$ cat src/rtl/smc_pkg.sv
// Shared types and sizes for the SMC frame loader slice.
package smc_pkg;

  localparam int N_MOS = 6;
  localparam int DW    = 3;
  localparam int OW    = 10;

  // Index into the frame; 3 bits covers entries 0..N_MOS-1.
  typedef logic [2:0] idx_t;

  // One transistor tuple as it arrives on the input stream.
  typedef struct packed {
    logic [DW-1:0] w;
    logic [DW-1:0] vgs;
    logic [DW-1:0] vds;
  } mos_t;

  typedef enum logic [1:0] {
    LOAD,
    CALC,
    OUT
  } state_t;

endpackage

$ cat src/rtl/smc_frame_loader_if.sv
// Tuple input stream and result output stream of the frame loader.
interface smc_frame_loader_if;
  import smc_pkg::*;

  logic          in_valid;
  logic          in_ready;
  logic [DW-1:0] in_w;
  logic [DW-1:0] in_vgs;
  logic [DW-1:0] in_vds;
  logic [1:0]    in_mode;
  logic          in_abort;

  logic          res_valid;
  logic          res_ready;
  logic [OW-1:0] res_data;

  // Producer of tuples and consumer of results.
  modport master (
    output in_valid, in_w, in_vgs, in_vds, in_mode, in_abort, res_ready,
    input  in_ready, res_valid, res_data
  );

  // The loader itself.
  modport slave (
    input  in_valid, in_w, in_vgs, in_vds, in_mode, in_abort, res_ready,
    output in_ready, res_valid, res_data
  );

endinterface

$ cat src/rtl/smc_frame_buf.sv
// N_MOS-entry register file holding the frame presented to the calculator.
module smc_frame_buf
  import smc_pkg::*;
(
  input  logic          clk,
  input  logic          rst,
  input  logic          we,
  input  idx_t          widx,
  input  mos_t          wdata,
  output logic [DW-1:0] w_arr   [N_MOS],
  output logic [DW-1:0] vgs_arr [N_MOS],
  output logic [DW-1:0] vds_arr [N_MOS]
);

  mos_t mem [N_MOS];

  // Write the addressed entry on an accepted beat; clear everything on reset.
  always_ff @(posedge clk) begin
    if (rst) begin
      for (int i = 0; i < N_MOS; i++) begin
        mem[i] <= '0;
      end
    end else begin
      for (int i = 0; i < N_MOS; i++) begin
        if (we && (widx == idx_t'(i))) begin
          mem[i] <= wdata;
        end
      end
    end
  end

  // Split the stored tuples into the calculator's three parallel arrays.
  always_comb begin
    for (int i = 0; i < N_MOS; i++) begin
      w_arr[i]   = mem[i].w;
      vgs_arr[i] = mem[i].vgs;
      vds_arr[i] = mem[i].vds;
    end
  end

endmodule

$ cat src/rtl/smc_frame_loader.sv
// Sequential front end: collects a 6-tuple frame, holds it on the
// calculator inputs, samples the result and hands it out over a stream.
module smc_frame_loader
  import smc_pkg::*;
#(
  parameter int CALC_WAIT = 1
) (
  input  logic          clk,
  input  logic          rst,
  smc_frame_loader_if.slave bus,
  output logic [DW-1:0] W    [N_MOS],
  output logic [DW-1:0] V_GS [N_MOS],
  output logic [DW-1:0] V_DS [N_MOS],
  output logic [1:0]    mode,
  input  logic [OW-1:0] calc_out,
  output logic [7:0]    frame_cnt,
  output logic          busy
);

  localparam int   WCW      = (CALC_WAIT > 1) ? $clog2(CALC_WAIT) : 1;
  typedef logic [WCW-1:0] wait_t;
  localparam wait_t WAIT_LAST = wait_t'(CALC_WAIT - 1);
  localparam idx_t  LAST_IDX  = idx_t'(N_MOS - 1);

  state_t        state_q;
  state_t        state_d;
  idx_t          idx;
  wait_t         wait_cnt;
  logic [OW-1:0] res_data_q;
  logic          beat_ok;
  logic          calc_done;
  logic          res_hs;
  mos_t          beat_data;

  assign beat_data    = '{w: bus.in_w, vgs: bus.in_vgs, vds: bus.in_vds};
  assign bus.res_data = res_data_q;

  smc_frame_buf u_buf (
    .clk     (clk),
    .rst     (rst),
    .we      (beat_ok),
    .widx    (idx),
    .wdata   (beat_data),
    .w_arr   (W),
    .vgs_arr (V_GS),
    .vds_arr (V_DS)
  );

  // State register.
  always_ff @(posedge clk) begin
    if (rst) begin
      state_q <= LOAD;
    end else begin
      state_q <= state_d;
    end
  end

  // Next state and handshake decode; everything is masked while rst is high.
  always_comb begin
    state_d       = state_q;
    bus.in_ready  = 1'b0;
    bus.res_valid = 1'b0;
    busy          = 1'b0;
    beat_ok       = 1'b0;
    calc_done     = 1'b0;
    res_hs        = 1'b0;
    case (state_q)
      LOAD: begin
        bus.in_ready = !rst;
        beat_ok      = bus.in_valid && !bus.in_abort && !rst;
        if (beat_ok && (idx == LAST_IDX)) begin
          state_d = CALC;
        end
      end
      CALC: begin
        busy      = !rst;
        calc_done = (wait_cnt == WAIT_LAST);
        if (calc_done) begin
          state_d = OUT;
        end
      end
      OUT: begin
        busy          = !rst;
        bus.res_valid = !rst;
        res_hs        = bus.res_ready && !rst;
        if (res_hs) begin
          state_d = LOAD;
        end
      end
      default: begin
        state_d = LOAD;
      end
    endcase
  end

  // Beat index, mode capture, settle counter, result capture and frame count.
  always_ff @(posedge clk) begin
    if (rst) begin
      idx        <= '0;
      wait_cnt   <= '0;
      mode       <= '0;
      res_data_q <= '0;
      frame_cnt  <= '0;
    end else begin
      case (state_q)
        LOAD: begin
          if (bus.in_abort) begin
            idx <= '0;
          end else if (beat_ok) begin
            if (idx == '0) begin
              mode <= bus.in_mode;
            end
            if (idx == LAST_IDX) begin
              idx      <= '0;
              wait_cnt <= '0;
            end else begin
              idx <= idx + idx_t'(1);
            end
          end
        end
        CALC: begin
          if (calc_done) begin
            res_data_q <= calc_out;
            wait_cnt   <= '0;
          end else begin
            wait_cnt <= wait_cnt + wait_t'(1);
          end
        end
        OUT: begin
          if (res_hs) begin
            frame_cnt <= frame_cnt + 8'd1;
          end
        end
        default: begin
          idx <= '0;
        end
      endcase
    end
  end

endmodule

$ cat src/flat_wrapper.sv
// flat-port wrapper written by rule: the top's interface ports become plain ports
module smc_frame_loader_flat import smc_pkg::*;
#(
  parameter int CALC_WAIT = 1
)
  (clk, rst, W, V_GS, V_DS, mode, calc_out, frame_cnt, busy, bus_in_valid, bus_in_w, bus_in_vgs, bus_in_vds, bus_in_mode, bus_in_abort, bus_res_ready, bus_in_ready, bus_res_valid, bus_res_data);
  smc_frame_loader_if bus_i ();
  input  logic clk;
  input  logic rst;
  output logic [DW-1:0] W[N_MOS];
  output logic [DW-1:0] V_GS[N_MOS];
  output logic [DW-1:0] V_DS[N_MOS];
  output logic [1:0] mode;
  input  logic [OW-1:0] calc_out;
  output logic [7:0] frame_cnt;
  output logic busy;
  input wire logic [$bits(bus_i.in_valid)-1:0] bus_in_valid;
  input wire logic [$bits(bus_i.in_w)-1:0] bus_in_w;
  input wire logic [$bits(bus_i.in_vgs)-1:0] bus_in_vgs;
  input wire logic [$bits(bus_i.in_vds)-1:0] bus_in_vds;
  input wire logic [$bits(bus_i.in_mode)-1:0] bus_in_mode;
  input wire logic [$bits(bus_i.in_abort)-1:0] bus_in_abort;
  input wire logic [$bits(bus_i.res_ready)-1:0] bus_res_ready;
  output wire logic [$bits(bus_i.in_ready)-1:0] bus_in_ready;
  output wire logic [$bits(bus_i.res_valid)-1:0] bus_res_valid;
  output wire logic [$bits(bus_i.res_data)-1:0] bus_res_data;
  assign bus_i.in_valid = bus_in_valid;
  assign bus_i.in_w = bus_in_w;
  assign bus_i.in_vgs = bus_in_vgs;
  assign bus_i.in_vds = bus_in_vds;
  assign bus_i.in_mode = bus_in_mode;
  assign bus_i.in_abort = bus_in_abort;
  assign bus_i.res_ready = bus_res_ready;
  assign bus_in_ready = bus_i.in_ready;
  assign bus_res_valid = bus_i.res_valid;
  assign bus_res_data = bus_i.res_data;
  smc_frame_loader #(.CALC_WAIT(CALC_WAIT)) u_core (.clk(clk), .rst(rst), .bus(bus_i), .W(W), .V_GS(V_GS), .V_DS(V_DS), .mode(mode), .calc_out(calc_out), .frame_cnt(frame_cnt), .busy(busy));
endmodule
$ cat config.mk
export PLATFORM = ihp-sg13g2
export DESIGN_NAME = smc_frame_loader_flat
export DESIGN_NICKNAME = d
export VERILOG_FILES = /design/src/rtl/smc_pkg.sv /design/src/rtl/smc_frame_loader_if.sv /design/src/rtl/smc_frame_buf.sv /design/src/rtl/smc_frame_loader.sv /design/src/flat_wrapper.sv
export SDC_FILE = /design/constraint.sdc
export NUM_CORES = 1
export LEC_CHECK = 0
export ABC_CLOCK_PERIOD_IN_PS = 1300
export BUFFER_PORTS_ARGS = -buffer_cell sg13g2_buf_2
export CAP_MARGIN = 20
export CORE_ASPECT_RATIO = 1.5
export CORE_UTILIZATION = 51
export CTS_CLUSTER_DIAMETER = 200
export DETAILED_ROUTE_END_ITERATION = 16
export GPL_TIMING_DRIVEN = 0
export PLACE_DENSITY = 0.79
export SETUP_SLACK_MARGIN = 0.4
export SYNTH_ARGS = -nofsm -noshare
export SYNTH_HDL_FRONTEND = slang
export SYNTH_SLANG_ARGS = --single-unit
$ cat constraint.sdc
create_clock -name clk -period 1.3 [get_ports clk]
set_input_delay 0.13 -clock clk [delete_from_list [all_inputs] [get_ports clk]]
set_output_delay 0.13 -clock clk [all_outputs]
set_load 0.05 [all_outputs]
==> flow_summary.yaml, run 1 <==
logic_synthesis:
  synth_area_leaders: "dfrbpq_1, mux2_1, nor2b_1, nand2_1, a21oi_1"
  ys_warn_count: 1
  synth_top_area_frac: 0.594
  synth_seq_cells: 79
  mappedNetlistArea_um2: 6510
  synth_common_cells: "dfrbpq_1, nor2b_1, mux2_1"
  synth_cells: 311
  yosysUniqueCellTypes: 29
  yosys.area.top_type: "dfrbpq_1"
  syn_area_per_cell_um2: 20.9
  synth.most_common_cell: "dfrbpq_1"
  synth_ff_type: "dfrbpq_1"
  ys_seq_area_frac: 0.594
placed_design:
  dp.cells: 508
  globalplace.congestion: 0.505
  dp_hpwl_um: 11000
  port_buffers: 101
  placed_area_um2: 8150
route:
  first_pass_iters: 4
  ant_nets: 0
  finalWirelength_um: 16400
  drc: 0
  vias: 3071
  drtIter0Drc: 216
  wl_per_cell_um: 28.2
  vias_per_cell: 5.28
timing:
  final.min_clock_period_ns: 1.19
  rsz0062_at_grt: "true"
  setup_viol: 0
  skew_ns: 0.00349
  hold_ws_ns: 0.0270
  drv_fanout: 1
  relSlewSlack: 0.900
  fmaxAchievable_mhz: 841
  drv_slew: 0
  post-route-period-util: 0.914
  hold_viol: 0
  worst_pin_slew_ns: 0.252
die:
  initial_core_util: 0.522
  ios: 103
  dieArea_um2: 22100
  core_um2: 12500
  die_h_um: 173
  taps: 0
  rows: 36
  fp.dieW_um: 127
pwr:
  swShare: 0.158
  power_mw: 5.33
  clkPwrFrac: 0.324
  max-vdd-ir-drop_v: 0.00694
  power_frac_seq: 0.624
  p_comb_frac: 0.053
  p_per_area_nw_per_um2: 537
  p_sw_uw: 844
  leakage_nw: 251
  p_int_mw: 4.48
worst_setup_path:
  critical_path_class: "reg2reg"
  r2r_cells: 11
  r2r-start: "u_core.state_q[0]"
  cp.arrival_ns: 1.41
  end_kind: "register"
  timing.rr.end: "u_core.frame_cnt[3]"
  rrSetupSlack_ns: 0.11
  path_max_fanout: 3
  critPathLaunchType: "register"
  critPathRequiredTime_ns: 1.52
global_route:
  grt_max_degree: 17
  grt_pass1_wl_um: 22900
  overflow: 0
  grt_usage: 0.0989
  grt_antenna_before_repair: 0
  grt_pass1_vias: 3070
worst_hold_path:
  hold_path_depth: 2
  hold-path-endpoint: "u_core.u_buf.mem[3][3]"
  hp-start: "bus_in_vgs[0]"
  hp-class: "in2reg"
finish:
  antenna_cells: 0
  fin_area_um2: 9930
  fillCellCount: 466
  stdcell_count: 582
  final_nets: 595
  area_delta_synth_final_pct: 52.4
  drive_gt1_frac: 0.340
clocking:
  clk_latency_ns: 0.34
  clockBufferDepth: 2
  cts.reportedPaths.clkPinSlew_ns: 0.04
  htree_num_levels: 4
  root_buffer: "buf_4"
  cts_tree: "done"
  cts_buffers: 17
  cts_sinks: 79
status:
  status: "finished with violations"
  failed_checks: "fanout limit"
flow_run:
  maxCapViolations: 0
-- power groups by stage --
stage | clock (mW) | sequential (mW) | combinational (mW)
after CTS | 1.74 | 3.32 | 0.256
after global placement | 0 | 3.36 | 0.203
after floorplan | 0 | 3.39 | 0.0924
after detailed placement | 0 | 3.36 | 0.215
final | 1.72 | 3.32 | 0.280
after global routing | 1.85 | 3.32 | 0.303
-- cells by family after synthesis --
family / after synthesis / synth area share
and+or+nand+nor: 123 / 0.167
DFF: 79 / 0.594
muxes: 56 / 0.156
buffers and inverters: 24 / 0.0370
AOI/OAI and AO/OA: 22 / 0.0312
xor gates and xnor gates: 6 / 0.0134
other: 1 / 0.00111
-- worst max-delay path by stage --
stage,startpoint,endpoint,slack (ns)
floorplan,u_core.state_q[0],u_core.u_buf.mem[4][2],0.36
global placement,u_core.state_q[1],u_core.frame_cnt[5],0.24
detailed placement,u_core.state_q[0],u_core.u_buf.mem[0][7],-0.09
CTS,u_core.state_q[0],busy,0.17
global route,u_core.state_q[1],busy,0.05
finish,u_core.state_q[0],u_core.frame_cnt[3],0.11
-- metal layers --
metal | GRT usage | vias up | routed length [µm]
Metal5 | 0 | - | 0
Metal4 | 0.000415 | 0 | 701
Metal3 | 0.127 | 81 | 5740
Metal2 | 0.284 | 1434 | 9990
Metal1 | - | 1556 | -
-- what timing repair did --
item | in CTS | in global routing
setup endpoints to repair | 80 | 85
endpoints found under the hold margin | 11 | 2
setup buffers | 21 | 8
gates resized for setup | 77 | 38
hold buffers | 11 | 2
pin swaps | 15 | 16
-- worst max-delay path: stages (launching register included) --
cell	delay, ns
dfrbpq_1	0.18
buf_8	0.08
buf_1	0.08
buf_8	0.08
nor2_2	0.06
buf_1	0.08
buf_1	0.06
buf_1	0.06
buf_2	0.08
nand4_1	0.15
nand3b_1	0.09
o21ai_1	0.06
-- flip-flops by register name, indices dropped and copies added (netlist names) --
signal	flops
u_core.u_buf.mem	54
u_core.bus.res_data	10
u_core.state_q	2
u_core.idx	3
u_core.mode	2
u_core.frame_cnt	8
-- cell usage in the layout, fill, tap and decap left out, types with 4 or more instances in the layout --
cell             n
nor2_2           5
inv_1            4
nor2_1           7
xnor2_1          4
buf_4            5
a21oi_2          9
a21oi_1          5
dfrbpq_1        73
buf_1           42
nand2_1         16
o21ai_1          7
buf_8           39
dlygate4sd3_1   13
nand3_1          5
tiehi           79
nand2_2         12
nor2b_1         57
buf_16          10
mux2_1          56
buf_2          103
dfrbpq_2         6
-- through the flow --
step	util	setup TNS, ns	worst slack, ns
final	0.796	0	0.112
after global routing	0.796	0	0.0528
after CTS	0.766	0	0.171
after detailed placement	0.653	-1.00	-0.0878
after global placement	0.643	0	0.236
after floorplan	-	0	0.357
-- area by class of cell --
| class | count | area, µm² | share of cell area |
|---|---|---|---|
| Clock buffer | 31 | 494 | 0.0497 |
| Inverter | 4 | 27.2 | 0.00274 |
| Timing Repair Buffer | 161 | 2100 | 0.211 |
| Clock inverter | 1 | 5.44 | 0.000548 |
| Tie cell | 79 | 573 | 0.0578 |
| Buffer | 20 | 308 | 0.0311 |
| Sequential cell | 79 | 3880 | 0.391 |
| Multi-Input combinational cell | 207 | 2540 | 0.256 |
No activity file was read; power rests on OpenSTA's default activity.
==> run 2, diff against run 1 <==
Settings changed: MAX_ROUTING_LAYER from default to Metal4, SETUP_SLACK_MARGIN 0.4 to 0.05.
==> flow_summary.yaml, run 2 (synthesis gave the netlist of run 1 again) <==
clocking:
  cts_sinks: 79
  cts.reportedPaths.clkPinSlew_ns: 0.03
  root_buffer: "buf_4"
  cts_buffers: 17
  clk_latency_ns: 0.33
  cts_tree: "done"
  clockBufferDepth: 2
  htree_num_levels: 4
die:
  rows: 36
  taps: 0
  dieArea_um2: 22100
  core_um2: 12500
  ios: 103
  fp.dieW_um: 127
  die_h_um: 173
  initial_core_util: 0.522
timing:
  worst_pin_slew_ns: 0.202
  fmaxAchievable_mhz: 834
  fin_setup_tns_ns: 0
  relSlewSlack: 0.919
  post-route-period-util: 0.922
  hold_viol: 0
  setup_ws_ns: 0.101
  hold_ws_ns: 0.0350
  skew_ns: 0.00585
  drv_fanout: 1
  rsz0062_at_grt: "true"
  setup_viol: 0
  final.min_clock_period_ns: 1.20
  drv_slew: 0
global_route:
  overflow: 0
  grt_antenna_before_repair: 0
  grt_pass1_vias: 2880
  grt_max_degree: 17
  grt_usage: 0.118
  grt_pass1_wl_um: 20400
route:
  wl_per_cell_um: 24.9
  drc: 0
  vias_per_cell: 5.10
  wl_metal3_um: 5210
  first_pass_iters: 4
  drtIter0Drc: 145
  finalWirelength_um: 13500
  route.metal4.wl_um: 264
  vias: 2768
  ant_nets: 0
  metal2_length_um: 8040
worst_setup_path:
  cp_top_family: "buffers and inverters"
  timing.rr.end: "u_core.u_buf.mem[4][6]"
  critPathLaunchType: "register"
  crit_slowest_cell: "dfrbpq_2"
  rrSetupSlack_ns: 0.13
  r2r-start: "u_core.state_q[0]"
  end_kind: "output pin"
  timing.critical_path.buf_inv: 4
  cp.arrival_ns: 1.07
  critical_path_class: "reg2out"
  critPathRequiredTime_ns: 1.17
  cpPeakStageDelay_ns: 0.18
  r2r_cells: 9
  crit_chain: "buf_8 > buf_4 > or2_1 > buf_4 > nor2_2 > buf_8"
  path_max_fanout: 8
pwr:
  power_mw: 5.10
  p_per_area_nw_per_um2: 574
  leakage_nw: 284
  max-vdd-ir-drop_v: 0.00526
status:
  failed_checks: "fanout limit"
  status: "finished with violations"
finish:
  fillCellCount: 574
  fin_area_um2: 8890
  final_nets: 570
  top_register: "u_core.u_buf.mem"
  final_util: 0.712
  stdcell_count: 543
  drive_gt1_frac: 0.274
  area_delta_synth_final_pct: 36.4
  antenna_cells: 0
  largest_reg_flops: 54
  final_common_cell: "buf_2"
  final_cell_mix: "buf_2, tiehi, dfrbpq_1"
flow_run:
  maxCapViolations: 0
placed_design:
  place_ws_ns: -0.124
  globalplace.congestion: 0.615
  dp.cells: 508
  dp_hpwl_um: 10600
  port_buffers: 101
  placed_area_um2: 8130
worst_hold_path:
  hp-start: "bus_in_w[2]"
  hold-path-endpoint: "u_core.u_buf.mem[3][8]"
  hp-class: "in2reg"
  hold_path_depth: 2
[run 2: cell count changes in the layout (fill, tap and decap cells not counted), moves of 8 or more]
cell and change:
buf_16 -10, buf_8 -18, nand2_1 +12, buf_4 +9, a21oi_2 -8, a21oi_1 +8, nand2_2 -12, buf_1 -20
[run 2: final cells by class]
type	count	area, µm²	share of cell area
sequential	79	3870	0.436
tie	79	573	0.0645
multi-input combinational	207	2410	0.272
timing repair buffer	136	1390	0.156
clock inverter	1	5.44	0.000612
buffer	20	220	0.0247
clock buffer	17	392	0.0441
inverter	4	21.8	0.00245
[run 2: worst max-delay path by stage]
stage / start / cells past startpoint / slack [ns] / endpoint
finish: u_core.state_q[0] / 6 / 0.10 / bus_res_valid
CTS: u_core.state_q[1] / 5 / 0.04 / busy
global route: u_core.state_q[0] / 6 / 0.03 / bus_res_valid
global placement: rst / 5 / 0.25 / u_core.frame_cnt[7]
floorplan: u_core.frame_cnt[2] / 4 / 0.26 / u_core.frame_cnt[5]
detailed placement: u_core.state_q[0] / 9 / -0.12 / u_core.u_buf.mem[4][6]
[run 2: repair_timing]
action / CTS / global route
pin swaps: 1 / 4
hold endpoints to repair: 11 / 1
setup buffers: 1 / 4
setup endpoints to repair: 44 / 52
resized for setup: 21 / 7
hold buffers: 11 / 1
[run 2: power breakdown]
group | internal [mW] | total [mW] | switching (mW)
clock | 0.929 | 1.53 | 0.598
sequential | 3.32 | 3.32 | 0.00725
combinational | 0.0983 | 0.247 | 0.148
[run 2: layer usage]
metal / share of wire / GRT usage
Metal4: 0.020 / 0.00290
Metal5: 0 / -
Metal3: 0.39 / 0.118
Metal2: 0.59 / 0.234
